[src/rtl/alu_pkg.sv]
// Shared ALU datapath definitions: operation encoding, chunk sizing helper
// and the elaboration-time divisibility check used by pipelined adders.
`ifndef ALU_PKG_SV
`define ALU_PKG_SV

package alu_pkg;

    typedef enum logic {
        OP_ADD = 1'b0,
        OP_SUB = 1'b1
    } addsub_op_t;

    // Width of one pipeline chunk when WIDTH bits are split over STAGES stages.
    function automatic int chunk_w(input int width, input int stages);
        return width / stages;
    endfunction

endpackage

// Stops elaboration when the operand width cannot be split into equal chunks.
`define ALU_CHECK_DIVISIBLE(W, S) \
    if (((W) % (S)) != 0) begin : g_width_stage_check \
        $error("pipelined_add_sub: WIDTH must be a multiple of STAGES"); \
    end

`endif

[src/rtl/add_sub_stage.sv]
// One slice of the pipelined adder/subtractor: a CHUNK-bit ripple adder
// working on chunk IDX of the operands, followed by the stage register that
// carries valid, operands, partial result, mode and carries to the next slice.
module add_sub_stage
    import alu_pkg::*;
#(
    parameter int WIDTH = 8,
    parameter int CHUNK = 4,
    parameter int IDX   = 0
) (
    input  logic             clk,
    input  logic             rst_n,
    input  logic             in_vld,
    input  logic [WIDTH-1:0] in_a,
    input  logic [WIDTH-1:0] in_b,
    input  logic [WIDTH-1:0] in_res,
    input  logic             in_sub,
    input  logic             in_carry,
    input  logic             down_adv,
    output logic             adv,
    output logic             vld_q,
    output logic [WIDTH-1:0] a_q,
    output logic [WIDTH-1:0] b_q,
    output logic [WIDTH-1:0] res_q,
    output logic             sub_q,
    output logic             carry_q,
    output logic             msb_q
);

    addsub_op_t       op;
    logic [CHUNK-1:0] a_chunk;
    logic [CHUNK-1:0] b_eff;
    logic [CHUNK-1:0] sum;
    logic [CHUNK:0]   c;

    logic             vld_d;
    logic [WIDTH-1:0] a_d;
    logic [WIDTH-1:0] b_d;
    logic [WIDTH-1:0] res_d;
    logic             sub_d;
    logic             carry_d;
    logic             msb_d;

    // Ripple-carry over this chunk; subtraction inverts b and relies on the
    // carry-in of chunk 0 being the sub bit.
    always_comb begin
        op      = in_sub ? OP_SUB : OP_ADD;
        a_chunk = in_a[IDX*CHUNK +: CHUNK];
        b_eff   = (op == OP_SUB) ? ~in_b[IDX*CHUNK +: CHUNK] : in_b[IDX*CHUNK +: CHUNK];
        sum     = '0;
        c       = '0;
        c[0]    = in_carry;
        for (int i = 0; i < CHUNK; i++) begin
            sum[i]   = a_chunk[i] ^ b_eff[i] ^ c[i];
            c[i+1]   = (a_chunk[i] & b_eff[i]) | (c[i] & (a_chunk[i] ^ b_eff[i]));
        end
    end

    // Next register contents: operands and mode travel unchanged, this
    // chunk's sum is merged into the partial result, carries are captured.
    always_comb begin
        vld_d   = in_vld;
        a_d     = in_a;
        b_d     = in_b;
        sub_d   = in_sub;
        carry_d = c[CHUNK];
        msb_d   = c[CHUNK-1];
        res_d   = in_res;
        res_d[IDX*CHUNK +: CHUNK] = sum;
    end

    // The slice moves on when it is empty or its downstream side is moving.
    always_comb begin
        adv = !vld_q || down_adv;
    end

    // Stage register; holds everything while stalled.
    always_ff @(posedge clk or negedge rst_n) begin
        if (!rst_n) begin
            vld_q   <= 1'b0;
            a_q     <= '0;
            b_q     <= '0;
            res_q   <= '0;
            sub_q   <= 1'b0;
            carry_q <= 1'b0;
            msb_q   <= 1'b0;
        end else if (adv) begin
            vld_q   <= vld_d;
            a_q     <= a_d;
            b_q     <= b_d;
            res_q   <= res_d;
            sub_q   <= sub_d;
            carry_q <= carry_d;
            msb_q   <= msb_d;
        end
    end

endmodule

[src/rtl/pipelined_add_sub.sv]
// Pipelined ripple-carry adder/subtractor. WIDTH is split into STAGES chunks,
// one chunk resolved per clock with the carry registered between slices.
// valid/ready handshake with full back-pressure; in_ready is combinational
// from out_ready through the advance chain so a full pipe never bubbles.
module pipelined_add_sub
    import alu_pkg::*;
#(
    parameter int WIDTH  = 8,
    parameter int STAGES = 2
) (
    input  logic             clk,
    input  logic             rst_n,
    input  logic             in_valid,
    output logic             in_ready,
    input  logic [WIDTH-1:0] a,
    input  logic [WIDTH-1:0] b,
    input  logic             sub,
    output logic             out_valid,
    input  logic             out_ready,
    output logic [WIDTH-1:0] result,
    output logic             carry_out,
    output logic             overflow
);

    localparam int CHUNK = chunk_w(WIDTH, STAGES);

    `ALU_CHECK_DIVISIBLE(WIDTH, STAGES)

    logic [STAGES-1:0] vld_s;
    logic [STAGES-1:0] adv_s;
    logic [STAGES-1:0] sub_s;
    logic [STAGES-1:0] carry_s;
    logic [STAGES-1:0] msb_s;
    logic [STAGES-1:0] in_vld_s;
    logic [STAGES-1:0] in_sub_s;
    logic [STAGES-1:0] in_carry_s;
    logic [STAGES-1:0] down_adv_s;
    logic [WIDTH-1:0]  a_s      [STAGES];
    logic [WIDTH-1:0]  b_s      [STAGES];
    logic [WIDTH-1:0]  res_s    [STAGES];
    logic [WIDTH-1:0]  in_a_s   [STAGES];
    logic [WIDTH-1:0]  in_b_s   [STAGES];
    logic [WIDTH-1:0]  in_res_s [STAGES];

    for (genvar k = 0; k < STAGES; k++) begin : g_stage
        if (k == 0) begin : g_head
            // First slice takes the live operands; carry-in is the sub bit.
            assign in_vld_s[k]   = in_valid;
            assign in_a_s[k]     = a;
            assign in_b_s[k]     = b;
            assign in_sub_s[k]   = sub;
            assign in_carry_s[k] = sub;
            assign in_res_s[k]   = '0;
        end else begin : g_body
            // Later slices take the skewed operands and carry of the previous slice.
            assign in_vld_s[k]   = vld_s[k-1];
            assign in_a_s[k]     = a_s[k-1];
            assign in_b_s[k]     = b_s[k-1];
            assign in_sub_s[k]   = sub_s[k-1];
            assign in_carry_s[k] = carry_s[k-1];
            assign in_res_s[k]   = res_s[k-1];
        end

        if (k == STAGES - 1) begin : g_tail
            assign down_adv_s[k] = out_ready;
        end else begin : g_mid
            assign down_adv_s[k] = adv_s[k+1];
        end

        add_sub_stage #(
            .WIDTH (WIDTH),
            .CHUNK (CHUNK),
            .IDX   (k)
        ) u_stage (
            .clk      (clk),
            .rst_n    (rst_n),
            .in_vld   (in_vld_s[k]),
            .in_a     (in_a_s[k]),
            .in_b     (in_b_s[k]),
            .in_res   (in_res_s[k]),
            .in_sub   (in_sub_s[k]),
            .in_carry (in_carry_s[k]),
            .down_adv (down_adv_s[k]),
            .adv      (adv_s[k]),
            .vld_q    (vld_s[k]),
            .a_q      (a_s[k]),
            .b_q      (b_s[k]),
            .res_q    (res_s[k]),
            .sub_q    (sub_s[k]),
            .carry_q  (carry_s[k]),
            .msb_q    (msb_s[k])
        );
    end

    assign in_ready  = adv_s[0];
    assign out_valid = vld_s[STAGES-1];
    assign result    = res_s[STAGES-1];
    assign carry_out = carry_s[STAGES-1];
    // Signed overflow: carry into the MSB differs from carry out of it.
    assign overflow  = msb_s[STAGES-1] ^ carry_s[STAGES-1];

    // The last slice's operand copies and the inner MSB carries have no consumer.
    logic unused_tail;
    assign unused_tail = ^{a_s[STAGES-1], b_s[STAGES-1], sub_s, msb_s};

endmodule
[config.mk]
export PLATFORM = asap7
export DESIGN_NAME = pipelined_add_sub
export DESIGN_NICKNAME = d
export VERILOG_FILES = /design/src/rtl/alu_pkg.sv /design/src/rtl/add_sub_stage.sv /design/src/rtl/pipelined_add_sub.sv
export SDC_FILE = /design/constraint.sdc
export NUM_CORES = 1
export LEC_CHECK = 0
export BUFFER_PORTS_ARGS = -buffer_cell BUFx2_ASAP7_75t_R
export CAP_MARGIN = 5
export CORE_MARGIN = 1.5
export CORE_UTILIZATION = 50
export CORNER = WC
export CTS_CLUSTER_DIAMETER = 5
export DETAILED_ROUTE_END_ITERATION = 10
export PLACE_DENSITY = 0.88
export SETUP_SLACK_MARGIN = 30.0
export SLEW_MARGIN = 30
export SYNTH_ARGS = -nofsm -noshare
export SYNTH_HDL_FRONTEND = slang
export SYNTH_SLANG_ARGS = --single-unit
[constraint.sdc]
# times in ps, capacitances in fF
create_clock -name clk -period 530 [get_ports clk]
set_input_delay 79.5 -clock clk [delete_from_list [all_inputs] [get_ports clk]]
set_output_delay 79.5 -clock clk [all_outputs]
set_load 2 [all_outputs]
==> results.sh, run 1 <==
export IMPL_outcome="completed"
export IMPL_layout_filler_cells=205
export IMPL_final_core_utilization=0.631
export IMPL_rsz0062_at_grt="no"
export IMPL_path_delay_family="adder cells"
export IMPL_ys_dominant_reg_cell="DFFASRHQNx1"
export IMPL_critical_path_arrival_ps=530
export IMPL_die_ht_um=9.59
export IMPL_seq_area_frac_synth=0.454
export IMPL_worstMarginPinSlew_ps=171
export IMPL_power_density_mw_per_mm2=5370
export IMPL_max_vdd_ir_drop_mv=1.74
export IMPL_die_area_um2=92.0
export IMPL_slew_headroom=0.464
export IMPL_wirelength_um=329
export IMPL_die_w_um=9.59
export IMPL_insertion_delay_ps=74
export IMPL_dr_wl_m4_um=29
export IMPL_report_final_setup_viol=0
export IMPL_worst_setup_path_start_kind="flop"
export IMPL_m2Wirelength_um=115
export IMPL_root_buffer="BUFx2"
export IMPL_ant_nets=0
export IMPL_dp_hpwl_um=265
export IMPL_finalNetCount=219
export IMPL_synth_area_leader_cell="DFFASRHQNx1"
export IMPL_yosys_warnings=1
export IMPL_syn_avg_cell_area_um2=0.163
export IMPL_post_synth_num_cell_types=21
export IMPL_dpl_cell_area_um2=25.2
export IMPL_finalClockSkew_ps=7.83
export IMPL_postSynthCellCount=133
export IMPL_dr_max_layer_used="M5"
export IMPL_grt_util_all_layers=0.0472
export IMPL_core_area_um2=40.6
export IMPL_drive_above_1_share=0.353
export IMPL_detailedRoute_firstPassIterationCount=2
export IMPL_gp_routability_congestion=0.476
export IMPL_clockBufferDepth=2
export IMPL_hold_viol=0
export IMPL_max_cap_violations=0
export IMPL_yosys_top_cells_area="DFFASRHQNx1, OAI21x1, FAx1"
export IMPL_syn2layout_area_growth_pct=17.9
export IMPL_yosys_area_top_type_share=0.454
export IMPL_maxSlewViolCount=0
export IMPL_power_total_mw=0.137
export IMPL_multi_input_area_um2=9.01
export IMPL_worst_ep_required_time_ps=581
export IMPL_register_area_um2=9.86
export IMPL_cellLeakagePower_nw=198
export IMPL_std_cell_rows=23
export IMPL_worst_hold_path_type="input pin to flop"
export IMPL_totalNegativeSetupSlack_ps=0
export IMPL_fin_hold_ws_ps=19.4
export IMPL_critical_path_slowest_cell="DFFASRHQNx1"
export IMPL_timing_worst_setup_path_type="flop to flop"
export IMPL_fmax_mhz=2090
export IMPL_postSynthRegisterBits=26
export IMPL_slowest_delay_ps=104
export IMPL_cts_tree="done"
export IMPL_cts_htree_levels=1
export IMPL_largest_net_degree_at_the_start_of_global_routing=28
export IMPL_final_area_um2=25.6
export IMPL_drcViolationCount=0
export IMPL_dr_wl_m3_um=164
export IMPL_synth_cell_area_um2=21.7
export IMPL_clock_pin_slew_reported_for_the_worst_setup_and_hold_paths_after_clock_tree_synthesis_ps=66
export IMPL_p_sw_frac=0.338
export IMPL_cts_buffers_inserted=3
export IMPL_power_net_switching_mw=0.0464
export IMPL_floorplan_io_pins=33
export IMPL_grt_pass1_wl_um=554
export IMPL_min_period_over_period=0.904
export IMPL_globalRouteOverflowTotal=0
export IMPL_post_route_min_period_ps=479
export IMPL_port_buffer_count=32
export IMPL_worstPathCellList="XNOR2x2 -> FAx1 -> FAx1 -> FAx1 -> FAx1 -> OA21x2 -> AOI21x1"
export IMPL_number_of_global_route_vias_before_repair=1273
export IMPL_starting_density_of_the_core=0.535
export IMPL_clock_power_share=0.164
export IMPL_comb_power_share=0.395
export IMPL_synthMostInstantiatedCell="INVx1"
export IMPL_p_int_mw=0.0907
export IMPL_hold_buffers=0
export IMPL_path_common_cell="FAx1"
export IMPL_critPathBufInv=0
export IMPL_synthArstFlopShare=1.00
export IMPL_post_cts_setup_buffers=0
export IMPL_dr_total_vias=1276
export IMPL_clock_sink_count=26
export IMPL_post_synth_most_frequent_cells="INVx1, DFFASRHQNx1, OAI21x1"
export IMPL_power_sequential_fraction=0.441
export IMPL_initialDrtViolationCount=29
export IMPL_antenna_cells=0
export IMPL_detail_route_vias_per_cell=5.41
export IMPL_post_cts_resized=0
export IMPL_critPathCaptureType="flop"
export IMPL_route_detailed_wl_per_inst_um=1.39
export IMPL_critPathMaxFanout=2
logic make-up (layout without fill, tap and decap cells):
family	Yosys count	in the layout	synth area share
AO/OA/AOI/OAI	37	37	0.192
buffers and inverters	36	68	0.130
flip-flops	26	26	0.454
AND/OR/NAND/NOR	17	17	0.0906
XOR/XNOR	9	9	0.0664
adder cells (fa/ha/maj)	7	7	0.0658
other	1	26	0.00201
state kept, by name, summed over array words and instances (netlist names):
| signal | count |
|---|---|
| g_stage.u_stage.a_q | 4 |
| g_stage.u_stage.b_q | 4 |
| g_stage.u_stage.carry_q | 2 |
| g_stage.u_stage.msb_q | 1 |
| g_stage.u_stage.res_q | 12 |
| g_stage.u_stage.sub_q | 1 |
| g_stage.u_stage.vld_q | 2 |
power groups by stage:
stage / registers [mW] / clock network, mW / logic [mW]
2_1_floorplan: 0.0612 / 0 / 0.0442
3_3_place_gp: 0.0617 / 0 / 0.0545
3_5_place_dp: 0.0621 / 0 / 0.0550
4_1_cts: 0.0608 / 0.0229 / 0.0551
5_1_grt: 0.0615 / 0.0241 / 0.0574
6_report: 0.0606 / 0.0225 / 0.0542
per-stage QoR:
| stage | setup WS [ps] | cells |
|---|---|---|
| 2_1_floorplan | 37.7 | 158 |
| 3_3_place_gp | 60.1 | 232 |
| 3_5_place_dp | 52.5 | 232 |
| 4_1_cts | 47.4 | 236 |
| 5_1_grt | 36.2 | 236 |
| 6_report | 51.0 | 236 |
area by class of cell:
class | count | area share
flip-flops and latches | 26 | 0.385
well taps | 46 | 0.0524
inverters | 28 | 0.0484
repair buffers | 36 | 0.103
tie cells | 26 | 0.0444
clock buffers | 4 | 0.0154
multi-input cells | 70 | 0.352
worst reg2reg max path, stage by stage, from the launching register on:
cell         delay [ps]
DFFASRHQNx1         104
XNOR2x2              63
FAx1                 41
FAx1                 50
FAx1                 64
FAx1                 77
OA21x2               39
AOI21x1              19
path summary, 6_finish.rpt:
kind	slack, ps	depth (start not counted)	to	start
setup / recovery	51	7	g_stage[1].u_stage.res_q[7]$_DFFE_PN0P_	g_stage[0].u_stage.b_q[4]$_DFFE_PN0P_
hold reg to reg	81	1	g_stage[1].u_stage.res_q[1]$_DFFE_PN0P_	g_stage[1].u_stage.res_q[1]$_DFFE_PN0P_
min in group asynchronous	22	1	g_stage[1].u_stage.msb_q$_DFFE_PN0P_	rst_n
setup reg to reg	51	7	g_stage[1].u_stage.res_q[7]$_DFFE_PN0P_	g_stage[0].u_stage.b_q[4]$_DFFE_PN0P_
hold / removal	19	3	g_stage[0].u_stage.b_q[7]$_DFFE_PN0P_	b[7]
max in group asynchronous	463	1	g_stage[0].u_stage.a_q[4]$_DFFE_PN0P_	rst_n
metal layers:
| layer | global-route usage | vias up |
|---|---|---|
| M4 | 0.0159 | 15 |
| M7 | 0 | - |
| M6 | 0 | 0 |
| M2 | 0.0926 | 695 |
| M1 | - | 499 |
| M5 | 0.0272 | 0 |
| M3 | 0.0958 | 67 |
placed cells by master (no fill, tap or decap):
cell type / netlist / layout
BUFx2: 0 / 39
INVx1: 27 / 27
DFFASRHQNx1: 26 / 26
TIEHIx1: 1 / 26
OAI21x1: 14 / 14
OA21x2: 11 / 11
OR4x1: 11 / 11
AOI21x1: 8 / 8
FAx1: 7 / 7
XNOR2x2: 5 / 5
XOR2x2: 4 / 4
AO21x1: 3 / 3
OR4x2: 2 / 2
NOR3x2: 1 / 1
INVx2: 1 / 1
NAND2x1: 1 / 1
NOR2x2: 1 / 1
OA31x2: 1 / 1
OR2x2: 1 / 1
BUFx8: 0 / 1
Note: power is estimated with default switching activity, not from simulation.
==> run 2, diff against run 1 <==
- CORE_UTILIZATION: 50 -> 45
- PLACE_DENSITY: 0.88 -> 0.82
==> run 2 against run 1 <==
  * Utilization down 8.0 points
  * First-iteration DRC count is 110% higher
  * Combinational power barely moved
  * Flip-flop and latch count did not move
  * Wire length is 5.8% higher
  * Via count shrank 0.39%
  * Power grew 0.47%
  * Final area increased by 0.46%
  * Critical path type unchanged
==> results.sh, run 2 (synthesis results as in run 1) <==
export IMPL_gr_max_usage_layer="M2"
export IMPL_clock_sink_count=26
export IMPL_grt_util_all_layers=0.0463
export IMPL_globalRoutem3Util=0.0896
export IMPL_timing_worst_setup_path_type="flop to flop"
export IMPL_worst_ep_required_time_ps=576
export IMPL_critical_path_arrival_ps=537
export IMPL_clock_pin_slew_reported_for_the_worst_setup_and_hold_paths_after_clock_tree_synthesis_ps=67
export IMPL_report_final_setup_viol=0
export IMPL_floorplan_io_pins=33
export IMPL_cts_tree="done"
export IMPL_initialDrtViolationCount=61
export IMPL_wirelength_um=348
export IMPL_power_density_mw_per_mm2=5370
export IMPL_critical_path_slowest_cell="DFFASRHQNx1"
export IMPL_max_vdd_ir_drop_mv=1.48
export IMPL_root_buffer="BUFx2"
export IMPL_largest_registers="g_stage.u_stage.res_q: 12 flops, g_stage.u_stage.a_q: 4 flops, g_stage.u_stage.b_q: 4 flops"
export IMPL_drive_above_1_share=0.353
export IMPL_number_of_global_route_vias_before_repair=1291
export IMPL_slew_headroom=0.360
export IMPL_path_delay_family="adder cells"
export IMPL_std_cell_rows=25
export IMPL_worst_setup_path_start_kind="flop"
export IMPL_path_common_cell="FAx1"
export IMPL_layout_cells_most_common_list="BUFx2, INVx1, DFFASRHQNx1, TIEHIx1, OAI21x1"
export IMPL_final_common_cell="BUFx2"
export IMPL_worstPathCellList="XNOR2x2 -> FAx1 -> FAx1 -> FAx1 -> FAx1 -> OA21x2 -> AOI21x1"
export IMPL_starting_density_of_the_core=0.466
export IMPL_post_route_min_period_ps=491
export IMPL_preCtsSetupSlack_ps=51.0
export IMPL_timing_final_ws_setup_ps=38.9
export IMPL_final_area_um2=25.7
export IMPL_worst_hold_path_type="input pin to flop"
export IMPL_fmax_mhz=2040
export IMPL_hold_buffers=0
export IMPL_gp_routability_congestion=0.488
export IMPL_detail_route_vias_per_cell=5.30
export IMPL_dpl_cell_area_um2=25.3
export IMPL_cts_htree_levels=1
export IMPL_groute_layer_m2_usage=0.0951
export IMPL_clockBufferDepth=2
export IMPL_slowest_delay_ps=106
export IMPL_cellLeakagePower_nw=198
export IMPL_route_detailed_wl_per_inst_um=1.45
export IMPL_dr_total_vias=1271
export IMPL_finalClockSkew_ps=7.72
export IMPL_critPathMaxFanout=2
export IMPL_dp_hpwl_um=282
export IMPL_worstMarginPinSlew_ps=205
export IMPL_largest_register_ff_count=12
export IMPL_insertion_delay_ps=74
export IMPL_post_cts_setup_buffers=0
export IMPL_drcViolationCount=0
export IMPL_globalRouteOverflowTotal=0
export IMPL_maxSlewViolCount=0
export IMPL_die_area_um2=99.0
export IMPL_die_w_um=9.95
export IMPL_grt_pass1_wl_um=593
export IMPL_core_area_um2=46.7
export IMPL_rsz0062_at_grt="yes"
export IMPL_detailedRoute_firstPassIterationCount=2
export IMPL_antenna_cells=0
export IMPL_min_period_over_period=0.927
export IMPL_max_cap_violations=0
export IMPL_hold_viol=0
export IMPL_grt_util_m4=0.0168
export IMPL_totalNegativeSetupSlack_ps=0
export IMPL_reg2reg_setup_slack_ps=39
export IMPL_critPathBufInv=0
export IMPL_outcome="completed"
export IMPL_cts_buffers_inserted=3
export IMPL_ant_nets=0
export IMPL_post_cts_resized=0
export IMPL_most_flop_heavy_register="g_stage.u_stage.res_q"
export IMPL_critPathCaptureType="flop"
export IMPL_finalNetCount=219
export IMPL_syn2layout_area_growth_pct=18.4
export IMPL_die_ht_um=9.95
export IMPL_port_buffer_count=32
export IMPL_largest_net_degree_at_the_start_of_global_routing=28
-- run 2: worst paths after layout --
kind                                                    startpoint                                 endpoint  cells after the start
min reg2reg                g_stage[1].u_stage.res_q[5]$_DFFE_PN0P_  g_stage[1].u_stage.res_q[5]$_DFFE_PN0P_                      1
min in group asynchronous                                    rst_n    g_stage[0].u_stage.a_q[5]$_DFFE_PN0P_                      1
max                           g_stage[0].u_stage.sub_q$_DFFE_PN0P_  g_stage[1].u_stage.res_q[7]$_DFFE_PN0P_                      7
min                                                           a[6]    g_stage[0].u_stage.a_q[6]$_DFFE_PN0P_                      3
max reg2reg                   g_stage[0].u_stage.sub_q$_DFFE_PN0P_  g_stage[1].u_stage.res_q[7]$_DFFE_PN0P_                      7
max in group asynchronous                                    rst_n     g_stage[0].u_stage.vld_q$_DFFE_PN0P_                      1
-- run 2: through the flow --
stage | instances | power, mW | hold WS (ps) | util
3_3_place_gp | 236 | 0.116 | 83.6 | 0.543
4_1_cts | 240 | 0.139 | 15.5 | 0.551
5_1_grt | 240 | 0.144 | 9.61 | 0.551
2_1_floorplan | 158 | 0.105 | 51.3 | -
6_report | 240 | 0.138 | 16.8 | 0.551
3_5_place_dp | 236 | 0.117 | 84.5 | 0.543
-- run 2: worst reg2reg max path, stage delays in order (launching register included) --
cell and delay [ps]:
DFFASRHQNx1 106, XNOR2x2 63, FAx1 42, FAx1 51
FAx1 65, FAx1 79, OA21x2 39, AOI21x1 18
-- run 2: final cells by class --
cell class,count,area (um2)
tap,50,1.46
sequential,26,9.86
tie,26,1.14
inverter,28,1.24
timing repair buffer,36,2.62
clock buffer,4,0.394
multi-input combinational,70,9.01
fill,249,20.9
-- run 2: metal layers --
layer | wire length [um] | share of wire
M2 | 123 | 0.35
M3 | 174 | 0.50
M4 | 28 | 0.080
M5 | 21 | 0.060
M6 | 0 | 0
M7 | 0 | 0
-- run 2: where the power goes --
group          leakage (nW)  switching (mW)  internal, mW  total [mW]
Combinational           127          0.0262        0.0276      0.0539
Sequential             65.0         0.00762        0.0536      0.0613
Clock                  6.13          0.0133       0.00956      0.0228
Total                   198          0.0471        0.0907       0.138
==> run 3, diff against run 2 <==
==> constraint.sdc (replaced) <==
# times in ps, capacitances in fF
create_clock -name clk -period 530 [get_ports clk]
set_input_delay 106 -clock clk [delete_from_list [all_inputs] [get_ports clk]]
set_output_delay 106 -clock clk [all_outputs]
set_load 2 [all_outputs]
==> run 3 against run 2 <==
  * Clock power shrank 27%
  * Flip-flop and latch count unchanged
  * Worst setup slack better by 13 ps
  * Fmax increased by 2.8%
  * Worst hold slack improved by 29 ps
  * Register-to-register slack better by 13 ps
  * Power shrank 4.5%
  * Critical path depth is the same
  * Combinational power grew 0.9%
  * Utilization fell by 0.22 points
==> results.sh, run 3 (synthesis results as in run 1) <==
export IMPL_die_w_um=9.95
export IMPL_path_common_cell="FAx1"
export IMPL_drive_above_1_share=0.353
export IMPL_m2Wirelength_um=118
export IMPL_std_cell_rows=25
export IMPL_port_buffer_count=32
export IMPL_cts_htree_levels=1
export IMPL_path_delay_family="adder cells"
export IMPL_critPathMaxFanout=2
export IMPL_power_total_mw=0.132
export IMPL_largest_registers="g_stage.u_stage.res_q: 12 flops, g_stage.u_stage.a_q: 4 flops, g_stage.u_stage.b_q: 4 flops"
export IMPL_min_delay_path_depth=3
export IMPL_floorplan_io_pins=33
export IMPL_critical_path_arrival_ps=527
export IMPL_grt_util_all_layers=0.0428
export IMPL_worst_ep_required_time_ps=579
export IMPL_number_of_cells_on_the_critical_path=7
export IMPL_slew_headroom=0.463
export IMPL_critPathCaptureType="flop"
export IMPL_root_buffer="BUFx2"
export IMPL_hold_buffers=0
export IMPL_dr_wl_m3_um=157
export IMPL_number_of_global_route_vias_before_repair=1273
export IMPL_detail_route_vias_per_cell=5.34
export IMPL_timing_worst_setup_path_type="flop to flop"
export IMPL_cts_tree="done"
export IMPL_max_vdd_ir_drop_mv=1.24
export IMPL_report_final_setup_viol=0
export IMPL_drcViolationCount=0
export IMPL_finalNetCount=220
export IMPL_most_flop_heavy_register="g_stage.u_stage.res_q"
export IMPL_cts_buffers_inserted=3
export IMPL_post_cts_resized=0
export IMPL_min_period_over_period=0.902
export IMPL_p_int_mw=0.0859
export IMPL_rsz0062_at_grt="no"
export IMPL_largest_register_ff_count=12
export IMPL_detailedRoute_firstPassIterationCount=2
export IMPL_layout_cells_most_common_list="BUFx2, INVx1, DFFASRHQNx1, TIEHIx1, OAI21x1"
export IMPL_maxSlewViolCount=0
export IMPL_wirelength_um=328
export IMPL_comb_power_share=0.413
export IMPL_clock_pin_slew_reported_for_the_worst_setup_and_hold_paths_after_clock_tree_synthesis_ps=62
export IMPL_timing_final_ws_setup_ps=52.0
export IMPL_dp_hpwl_um=271
export IMPL_globalRouteOverflowTotal=0
export IMPL_worst_hold_path_type="input pin to flop"
export IMPL_dr_total_vias=1281
export IMPL_finalClockSkew_ps=8.16
export IMPL_critical_path_slowest_cell="DFFASRHQNx1"
export IMPL_syn2layout_area_growth_pct=17.9
export IMPL_totalNegativeSetupSlack_ps=0
export IMPL_layout_filler_cells=259
export IMPL_die_area_um2=99.0
export IMPL_slowest_delay_ps=103
export IMPL_post_route_min_period_ps=478
export IMPL_antenna_cells=0
export IMPL_dr_wl_m4_um=29
export IMPL_route_detailed_wl_per_inst_um=1.37
export IMPL_starting_density_of_the_core=0.466
export IMPL_power_net_switching_mw=0.0457
export IMPL_clock_power_share=0.127
export IMPL_worstMarginPinSlew_ps=172
export IMPL_p_sw_frac=0.347
export IMPL_final_common_cell="BUFx2"
export IMPL_outcome="completed"
export IMPL_worst_setup_path_start_kind="flop"
export IMPL_preCtsSetupSlack_ps=55.4
export IMPL_dr_max_layer_used="M5"
export IMPL_gp_routability_congestion=0.490
export IMPL_power_density_mw_per_mm2=5140
export IMPL_fmax_mhz=2090
export IMPL_worstPathCellList="XNOR2x2 -> FAx1 -> FAx1 -> FAx1 -> FAx1 -> OA21x2 -> AOI21x1"
export IMPL_clock_sink_count=26
export IMPL_critPathBufInv=0
export IMPL_grt_pass1_wl_um=544
export IMPL_hold_viol=0
export IMPL_insertion_delay_ps=73
export IMPL_clockBufferDepth=2
export IMPL_worst_r2r_cell_count=7
export IMPL_power_sequential_fraction=0.460
export IMPL_ant_nets=0
export IMPL_max_cap_violations=0
export IMPL_cellLeakagePower_nw=196
export IMPL_dpl_cell_area_um2=25.4
export IMPL_post_cts_setup_buffers=0
export IMPL_fin_hold_ws_ps=45.8
export IMPL_final_area_um2=25.6
export IMPL_largest_net_degree_at_the_start_of_global_routing=27
export IMPL_initialDrtViolationCount=28
export IMPL_die_ht_um=9.95
export IMPL_core_area_um2=46.7
-- run 3: per-stage QoR --
stage,utilization,instances
finish,0.549,240
global route,0.549,240
CTS,0.549,240
detailed placement,0.544,237
global placement,0.544,237
floorplan,-,158
-- run 3: worst paths after layout --
kind | slack, ps | end | from
worst max-delay path | 52 | g_stage[1].u_stage.res_q[7]$_DFFE_PN0P_ | g_stage[0].u_stage.sub_q$_DFFE_PN0P_
worst min-delay path | 46 | g_stage[0].u_stage.b_q[6]$_DFFE_PN0P_ | b[6]
worst max register to register | 52 | g_stage[1].u_stage.res_q[7]$_DFFE_PN0P_ | g_stage[0].u_stage.sub_q$_DFFE_PN0P_
worst min register to register | 81 | g_stage[1].u_stage.res_q[5]$_DFFE_PN0P_ | g_stage[1].u_stage.res_q[5]$_DFFE_PN0P_
max in group asynchronous | 434 | g_stage[0].u_stage.res_q[3]$_DFFE_PN0P_ | rst_n
min in group asynchronous | 50 | g_stage[1].u_stage.res_q[6]$_DFFE_PN0P_ | rst_n
-- run 3: power by group through the flow --
| stage | Clock (mW) | Combinational [mW] | Sequential [mW] |
|---|---|---|---|
| global route | 0.0182 | 0.0581 | 0.0613 |
| detailed placement | 0 | 0.0553 | 0.0621 |
| floorplan | 0 | 0.0442 | 0.0612 |
| global placement | 0 | 0.0548 | 0.0619 |
| CTS | 0.0171 | 0.0554 | 0.0608 |
| finish | 0.0167 | 0.0544 | 0.0606 |
-- run 3: area by class of cell --
class	instances	area, um2	share of cell area
flip-flops and latches	26	9.86	0.385
inverters	28	1.24	0.0484
repair buffers	37	2.70	0.105
clock buffers	3	0.219	0.00854
multi-input cells	70	9.01	0.352
tie cells	26	1.14	0.0444
well taps	50	1.46	0.0569
-- run 3: tightest hold or removal path, cell delays in order --
cell and delay (ps):
BUFx2 23, INVx1 12, OAI21x1 12
-- run 3: per-layer routing --
layer,track usage,vias up
M1,-,500
M2,0.0854,702
M3,0.0827,62
M4,0.0152,17
M5,0.0277,0
M6,0,0
M7,0,-
